### src/rtl/writeback_unit.sv
// Registered writeback stage: picks the register-file write value, sizes and extends
// sub-word loads, waits on data memory with a timeout, and emits one write pulse per instruction.
module writeback_unit #(
    parameter int XLEN        = 32,
    parameter int MEM_TIMEOUT = 16
) (
    input  logic            clk,
    input  logic            reset,
    input  logic            in_valid,
    output logic            in_ready,
    input  logic [1:0]      ResultSrc,
    input  logic [2:0]      funct3,
    input  logic            RegWrite,
    input  logic [4:0]      rd,
    input  logic [XLEN-1:0] ALUResult,
    input  logic [XLEN-1:0] PCPlus4,
    input  logic [XLEN-1:0] ImmExt,
    input  logic            mem_rvalid,
    input  logic [XLEN-1:0] MemoryData,
    output logic            wb_valid,
    output logic            wb_we,
    output logic [4:0]      wb_rd,
    output logic [XLEN-1:0] wb_data,
    output logic            wb_err,
    output logic            stall
);
    typedef enum logic {IDLE, WAIT_MEM} state_t;

    localparam int CW = $clog2(MEM_TIMEOUT + 1);
    localparam logic [CW-1:0] TIMEOUT = CW'(MEM_TIMEOUT);

    state_t state, state_nxt;
    logic [CW-1:0] cnt;
    logic [2:0] cap_f3;
    logic [1:0] cap_off;
    logic       cap_rw;
    logic [4:0] cap_rd;

    logic            accept;
    logic [2:0]      ld_f3;
    logic [1:0]      ld_off;
    logic            ld_rw;
    logic [4:0]      ld_rd;
    logic [7:0]      ld_byte;
    logic [15:0]     ld_half;
    logic [XLEN-1:0] ld_val;
    logic            ld_bad;
    logic [XLEN-1:0] sel_val;

    logic            done, err_nxt, we_nxt, cnt_clr, cnt_inc;
    logic [XLEN-1:0] data_nxt;

    assign in_ready = (state == IDLE);
    assign stall    = (state == WAIT_MEM);
    assign accept   = in_valid && in_ready;

    // Zero-wait loads extract from the live request; waiting loads use the captured one.
    always_comb begin
        ld_f3  = cap_f3;
        ld_off = cap_off;
        ld_rw  = cap_rw;
        ld_rd  = cap_rd;
        if (state == IDLE) begin
            ld_f3  = funct3;
            ld_off = ALUResult[1:0];
            ld_rw  = RegWrite;
            ld_rd  = rd;
        end
    end

    always_comb begin
        ld_byte = MemoryData[8*ld_off +: 8];
        ld_half = MemoryData[16*ld_off[1] +: 16];
        ld_val  = '0;
        ld_bad  = 1'b0;
        case (ld_f3)
            3'b000: ld_val = {{(XLEN-8){ld_byte[7]}}, ld_byte};
            3'b100: ld_val = {{(XLEN-8){1'b0}}, ld_byte};
            3'b001: begin
                ld_val = {{(XLEN-16){ld_half[15]}}, ld_half};
                ld_bad = ld_off[0];
            end
            3'b101: begin
                ld_val = {{(XLEN-16){1'b0}}, ld_half};
                ld_bad = ld_off[0];
            end
            3'b010: begin
                ld_val = MemoryData;
                ld_bad = (ld_off != 2'b00);
            end
            default: ld_bad = 1'b1;
        endcase
    end

    always_comb begin
        case (ResultSrc)
            2'b00:   sel_val = ALUResult;
            2'b01:   sel_val = MemoryData;
            2'b10:   sel_val = PCPlus4;
            default: sel_val = ImmExt;
        endcase
    end

    always_comb begin
        state_nxt = state;
        done      = 1'b0;
        err_nxt   = 1'b0;
        we_nxt    = 1'b0;
        data_nxt  = '0;
        cnt_clr   = 1'b0;
        cnt_inc   = 1'b0;
        case (state)
            IDLE: begin
                if (accept) begin
                    if (ResultSrc != 2'b01) begin
                        done     = 1'b1;
                        data_nxt = sel_val;
                        we_nxt   = RegWrite && (rd != 5'd0);
                    end else if (mem_rvalid) begin
                        done     = 1'b1;
                        err_nxt  = ld_bad;
                        data_nxt = ld_bad ? '0 : ld_val;
                        we_nxt   = !ld_bad && ld_rw && (ld_rd != 5'd0);
                    end else begin
                        state_nxt = WAIT_MEM;
                        cnt_clr   = 1'b1;
                    end
                end
            end
            WAIT_MEM: begin
                // Data arriving on the timeout cycle still completes normally.
                if (mem_rvalid) begin
                    done      = 1'b1;
                    err_nxt   = ld_bad;
                    data_nxt  = ld_bad ? '0 : ld_val;
                    we_nxt    = !ld_bad && ld_rw && (ld_rd != 5'd0);
                    state_nxt = IDLE;
                end else if (cnt == TIMEOUT) begin
                    done      = 1'b1;
                    err_nxt   = 1'b1;
                    state_nxt = IDLE;
                end else begin
                    cnt_inc = 1'b1;
                end
            end
            default: state_nxt = IDLE;
        endcase
    end

    always_ff @(posedge clk or posedge reset) begin
        if (reset) begin
            state    <= IDLE;
            cnt      <= '0;
            cap_f3   <= '0;
            cap_off  <= '0;
            cap_rw   <= 1'b0;
            cap_rd   <= '0;
            wb_valid <= 1'b0;
            wb_we    <= 1'b0;
            wb_err   <= 1'b0;
            wb_rd    <= '0;
            wb_data  <= '0;
        end else begin
            state    <= state_nxt;
            wb_valid <= done;
            wb_we    <= we_nxt;
            wb_err   <= err_nxt;
            if (cnt_clr)      cnt <= '0;
            else if (cnt_inc) cnt <= cnt + 1'b1;
            if (accept) begin
                cap_f3  <= funct3;
                cap_off <= ALUResult[1:0];
                cap_rw  <= RegWrite;
                cap_rd  <= rd;
            end
            if (done) begin
                wb_rd   <= ld_rd;
                wb_data <= data_nxt;
            end
        end
    end
endmodule
### config.mk
export PLATFORM = ihp-sg13g2
export DESIGN_NAME = writeback_unit
export DESIGN_NICKNAME = d
export VERILOG_FILES = /design/src/rtl/writeback_unit.sv
export SDC_FILE = /design/constraint.sdc
export NUM_CORES = 1
export LEC_CHECK = 0
export ABC_AREA = 1
export BUFFER_PORTS_ARGS = -buffer_cell sg13g2_buf_2
export CAP_MARGIN = 40
export CELL_PAD_IN_SITES_DETAIL_PLACEMENT = 0
export CELL_PAD_IN_SITES_GLOBAL_PLACEMENT = 2
export CORE_MARGIN = 17
export CORE_UTILIZATION = 29
export DETAILED_ROUTE_END_ITERATION = 7
export GPL_TIMING_DRIVEN = 0
export PLACE_DENSITY_LB_ADDON = 0.2
export SKIP_CTS_REPAIR_TIMING = 1
export SYNTH_ARGS = -nofsm -noshare
export SYNTH_HDL_FRONTEND = slang
export SYNTH_SLANG_ARGS = --single-unit
### constraint.sdc
create_clock -name clk -period 1.8 [get_ports clk]
set_input_delay 0.09 -clock clk [delete_from_list [all_inputs] [get_ports clk]]
set_output_delay 0.09 -clock clk [all_outputs]
set_load 0.02 [all_outputs]
==> results.py, run 1 <==
metrics = {
    "run_status": {
        "outcome": "finished, violations left",
        "violations": "max-fanout violations",
    },
    "layout": {
        "drive_gt1_share_pct": 26.55,
        "finalNetCount": 1027,
        "multiInputGateArea_um2": 4037,
        "syn2layout_area_growth_pct": 39.99,
        "n_antenna_cell": 0,
        "ff_latch_area_um2": 2792,
        "nFillCells": 1638,
    },
    "placed_design": {
        "gp_congestion": 0.5741,
        "port_buffers": 181,
        "post-dp-hpwl_mm": 21.37,
    },
    "timing": {
        "finalSetupViolCount": 0,
        "rsz0062_at_grt": "no",
        "drv_fanout": 1,
        "slew-limit-headroom_pct": 85.09,
        "slew_violations": 0,
        "setup-tns-final_ps": 0,
        "clock_skew_ps": 14.42,
        "period_minus_slack_ps": 1669,
        "fmax_ghz": 0.5993,
        "hold_viol_final": 0,
        "period_share_pct": 92.70,
        "worst_pin_slew_ps": 373.7,
    },
    "clock_network": {
        "cts_sinks": 57,
        "cts_tree": "done",
        "htreeDepth": 4,
        "clockBufferDepth": 2,
        "clk_latency_ps": 300,
        "root_buffer": "buf_8",
        "cts.clk_slew.worst_paths_ps": 30,
        "cts_made_buffers": 17,
    },
    "logic_synthesis": {
        "synth_area_leaders": "dfrbpq_1 37%, nand2_1 24%, nand3_1 12%",
        "yosys_warnings": 1,
        "synth_top_area_cell": "dfrbpq_1",
        "netlist-cell-type-count": 24,
        "synth_seq_cells": 57,
        "seq_area_frac_synth_pct": 37.39,
        "synth_area_per_cell_um2": 11.93,
        "syn_nets": 769,
        "postSynthCellCount": 626,
        "syn_area_um2": 7468,
        "synth_top_cell_area_share_pct": 37.39,
    },
    "power_and_ir_drop": {
        "total_power_w": 0.004767,
        "ir_worst_vdd_v": 0.004640,
        "power.density_nw_per_um2": 455.9,
        "p_leak_nw": 949.9,
    },
    "worst_setup_path": {
        "endpoint_kind": "register",
        "cp_data_required_time_ps": 1990,
        "reg2reg_slack_ps": 130,
        "worst-setup-path-type": "register to register",
        "cp-start-kind": "register",
        "critPathArrivalTime_ps": 1860,
        "worstPathMaxFanout": 8,
    },
    "routing": {
        "drcViolationCount": 0,
        "ant_nets": 0,
        "vias": 4850,
        "drt_first_iter_violations": 196,
        "drt_wl_total_mm": 25.31,
        "routedWlPerCell_um": 28.47,
        "dr.pass1.iters": 4,
        "via_per_inst": 5.456,
    },
    "floorplanning": {
        "tap_cells": 0,
        "start_util_pct": 30.15,
        "ios": 185,
        "rows": 41,
        "die_area_um2": 37820,
        "coreArea_um2": 24770,
        "die_h_um": 194.5,
        "die_w_um": 194.5,
    },
    "grt": {
        "grt_pass1_vias": 5182,
        "grt_pass1_wl_mm": 36.68,
        "grt_overflow": 0,
        "grt_start_max_net_pins": 17,
        "antenna_found_initial": 0,
        "grt_util_all_layers_pct": 8.699,
    },
    "worst_hold_path": {
        "hold_class": "primary input to register",
    },
    "job": {
        "maxCapViolCount": 0,
    },
}
==> through the flow <==
stage	util (%)	area [µm²]	setup WS, ps	cells	hold slack [ps]
2_1_floorplan	-	7468	502.9	626	198.5
6_report	42.20	10450	131.4	889	48.94
3_3_place_gp	36.78	9110	-8.033	807	277.6
3_5_place_dp	38.01	9415	-91.09	849	285.1
4_1_cts	41.19	10200	-101.2	873	-34.77
5_1_grt	42.20	10450	6.232	889	59.50
==> flip-flops by register name, summed over array words and instances, names as in the netlist <==
signal and count:
wb_valid 1, wb_we 1, wb_err 1, cap_f3 3, cnt 5, stall 1
cap_off 2, wb_data 32, wb_rd 5, cap_rw 1, cap_rd 5
==> synth_stat cells <==
library cell	instances
inv_2	2
a21oi_1	28
inv_1	45
o21ai_1	33
a22oi_1	7
nand4_1	3
buf_4	5
nand3_1	102
nand2_1	244
nand2_2	2
xnor2_1	1
nor3_2	2
nor2b_1	8
buf_1	20
nand2b_1	8
nor3_1	5
nor2_1	22
a221oi_1	3
dfrbpq_1	57
buf_8	2
a21oi_2	1
a21o_1	7
mux2_1	6
buf_2	13
==> layer usage <==
layer   GRT usage [%]  routed length [µm]
Metal3          15.67               12540
Metal4         0.3370                 638
Metal5              0                   3
Metal2          19.15               12130
==> critical path, cell delays in order, from the launching register on <==
cell and delay (ps):
dfrbpq_1 180, buf_8 90, buf_4 80, buf_2 120
o21ai_1 100, buf_2 120, inv_2 50, nor3_2 120
buf_8 120, buf_8 70, buf_1 160, a21oi_1 70
o21ai_1 140, nand3_1 100, nand2_1 40
==> path summary, 6_finish.rpt <==
path / start / to / cells past startpoint
max in group asynchronous: reset / wb_rd[1] / 6
min in group asynchronous: reset / wb_err / 3
max reg2reg: stall / wb_data[6] / 14
max: stall / wb_data[6] / 14
min: ALUResult[0] / cap_off[0] / 3
min reg2reg: cnt[3] / cnt[3] / 2
==> cell type report <==
type	count	share of cell area (%)
multi-input combinational	482	38.61
buffer	40	3.662
inverter	47	2.482
clock inverter	7	0.3645
sequential	57	26.71
timing repair buffer	239	21.00
clock buffer	17	7.168
==> report_power, final <==
group          total (W)  internal, W  switching, W
Combinational   0.000889     0.000384      0.000505
Clock            0.00186      0.00134      0.000519
Sequential       0.00202      0.00195     0.0000688
==> cell usage in the layout (no fill, tap or decap), types with 8 or more instances in the layout <==
master | synthesis | layout
nand3_1 | 102 | 102
buf_16 | 0 | 16
nand2b_1 | 8 | 8
nand2_1 | 244 | 244
o21ai_1 | 33 | 33
nor2_1 | 22 | 22
inv_1 | 45 | 52
buf_1 | 20 | 57
buf_2 | 13 | 203
dlygate4sd3_1 | 0 | 11
a21oi_1 | 28 | 28
dfrbpq_1 | 57 | 57
==> cells by family (layout without fill, tap and decap cells) <==
kind of cell           after synthesis  in the layout  share of synthesized area, %
multiplexers                         6              6                         1.458
buffers and inverters               87            350                         8.601
AO/OA/AOI/OAI                       79             79                         10.40
flip-flops                          57             57                         37.39
AND/OR/NAND/NOR                    396            396                         41.96
XOR/XNOR                             1              1                        0.1944
(Power assumes the default switching activity.)
==> run 2: changes to the inputs <==
==> constraint.sdc (replaced) <==
create_clock -name clk -period 1.8 [get_ports clk]
set_input_delay 0.27 -clock clk [delete_from_list [all_inputs] [get_ports clk]]
set_output_delay 0.27 -clock clk [all_outputs]
set_load 0.02 [all_outputs]
==> results.py, run 2 (synthesis results as in run 1) <==
metrics = {
    "power_and_ir_drop": {
        "ir_worst_vdd_v": 0.004606,
        "total_power_w": 0.004751,
        "p_clk_share_pct": 39.1,
        "netSwitchingPower_w": 0.001090,
        "p_leak_nw": 957.3,
        "pwr-share-comb_pct": 18.4,
        "pwr-share-seq_pct": 42.5,
        "power.density_nw_per_um2": 462.4,
        "intPower_w": 0.003660,
        "swShare_pct": 22.95,
    },
    "routing": {
        "drcViolationCount": 0,
        "dr_wl_metal3_mm": 12.54,
        "drt_first_iter_violations": 211,
        "via_per_inst": 5.482,
        "dr.pass1.iters": 4,
        "metal2_length_mm": 11.89,
        "drt_wl_total_mm": 25.22,
        "ant_nets": 0,
        "routedWlPerCell_um": 28.72,
        "wl_metal4_um": 786,
        "vias": 4813,
    },
    "floorplanning": {
        "rows": 41,
        "coreArea_um2": 24770,
        "tap_cells": 0,
        "die_h_um": 194.5,
        "die_w_um": 194.5,
        "die_area_um2": 37820,
        "start_util_pct": 30.15,
        "ios": 185,
    },
    "worst_hold_path": {
        "hold_class": "primary input to register",
        "hold_depth": 3,
    },
    "placed_design": {
        "placed_area_um2": 9415,
        "port_buffers": 181,
        "dp_slack_ps": -91.09,
        "post-dp-hpwl_mm": 21.37,
        "gp_congestion": 0.5741,
        "dp_cells": 849,
    },
    "run_status": {
        "violations": "max-fanout violations",
        "outcome": "finished, violations left",
    },
    "grt": {
        "grt_pass1_wl_mm": 36.68,
        "grt_pass1_vias": 5182,
        "antenna_found_initial": 0,
        "grt_util_all_layers_pct": 8.699,
        "grt_overflow": 0,
        "grt_start_max_net_pins": 17,
    },
    "timing": {
        "clock_skew_ps": 8.113,
        "period_minus_slack_ps": 1664,
        "rsz0062_at_grt": "no",
        "slew-limit-headroom_pct": 85.00,
        "worst_pin_slew_ps": 376.1,
        "fmax_ghz": 0.6008,
        "finalSetupViolCount": 0,
        "hold_viol_final": 0,
        "drv_fanout": 1,
        "period_share_pct": 92.47,
        "layout_setup_ws_ps": 135.6,
        "slew_violations": 0,
    },
    "clock_network": {
        "clockBufferDepth": 2,
        "htreeDepth": 4,
        "clk_latency_ps": 300,
        "cts_tree": "done",
        "root_buffer": "buf_8",
        "cts.clk_slew.worst_paths_ps": 30,
        "cts_sinks": 57,
        "cts_made_buffers": 17,
    },
    "layout": {
        "syn2layout_area_growth_pct": 37.58,
        "largest_reg_flops": 32,
        "n_antenna_cell": 0,
        "regMostFlops": "wb_data",
        "final_cell_mix": "244 x nand2_1, 203 x buf_2, 102 x nand3_1",
        "stdcell_area_um2": 10270,
        "fin_util_pct": 41.48,
        "drive_gt1_share_pct": 26.88,
        "final_common_cell": "nand2_1",
        "final_cells": 878,
        "finalNetCount": 1016,
    },
    "worst_setup_path": {
        "path_cells": "buf_8 -> buf_4 -> buf_2 -> o21ai_1 -> buf_2 -> inv_2 -> nor3_2 -> buf_8 -> buf_8 -> buf_1 -> a21oi_1 -> o21ai_1 -> nand3_1 -> nand2_1",
        "cp-start-kind": "register",
        "cpMaxStageDelayCell": "dfrbpq_1",
        "critPathArrivalTime_ps": 1850,
        "path_buf_inv": 8,
        "rr_worst_depth": 14,
        "endpoint_kind": "register",
        "path_delay_family": "buffers and inverters",
        "crit_cells": 14,
        "max_stage_delay_ps": 180,
        "worst-setup-path-type": "register to register",
        "cp_data_required_time_ps": 1980,
        "cpMostUsedCell": "buf_8",
        "worstPathMaxFanout": 8,
    },
    "job": {
        "maxCapViolCount": 0,
    },
}
run 2: cell type report:
type                    instances  area (µm²)
fillers                      1651       14500
repair buffers                228        2016
multi-input cells             482        4037
clock inverters                 7       38.10
clock buffers                  17       749.3
flip-flops and latches         57        2792
inverters                      47       259.5
plain buffers                  40       382.8
run 2: path summary, 6_finish.rpt:
check                          start  slack [ps]         end
setup / recovery               stall         140  wb_data[6]
hold / removal             funct3[1]         170   cap_f3[1]
setup reg to reg               stall         140  wb_data[6]
hold reg to reg               cnt[3]         300      cnt[3]
max in group asynchronous      reset         670   cap_rd[4]
min in group asynchronous      reset         390      wb_err
run 2: worst reg2reg max path, delay by kind of cell, from the launching register on:
kind            cells  stage delay, ps
flops               1             180
compound gates      3             310
simple gates        3             260
buf+inv             8             790
run 2: metrics by stage:
step	setup TNS, ps	hold WS (ps)
3_3_place_gp	-9704	284.8
6_report	0	165.4
3_5_place_dp	-909.6	295.0
2_1_floorplan	0	267.2
5_1_grt	0	124.8
4_1_cts	-763.7	145.2
run 2: power groups by stage:
stage | Combinational [W] | Clock (W) | Sequential, W
final | 0.000874 | 0.00186 | 0.00202
after global routing | 0.000966 | 0.00195 | 0.00203
after CTS | 0.000876 | 0.00189 | 0.00202
after detailed placement | 0.000874 | 0 | 0.00203
after global placement | 0.000833 | 0 | 0.00203
after floorplan | 0.000403 | 0 | 0.00210
run 2: layer usage:
metal	vias up	global-route usage, %	part of all wire, %
Metal5	-	0	0.0079
Metal4	2	0.3370	3.1
Metal3	64	15.67	50
Metal2	2171	19.15	47
Metal1	2576	-	-
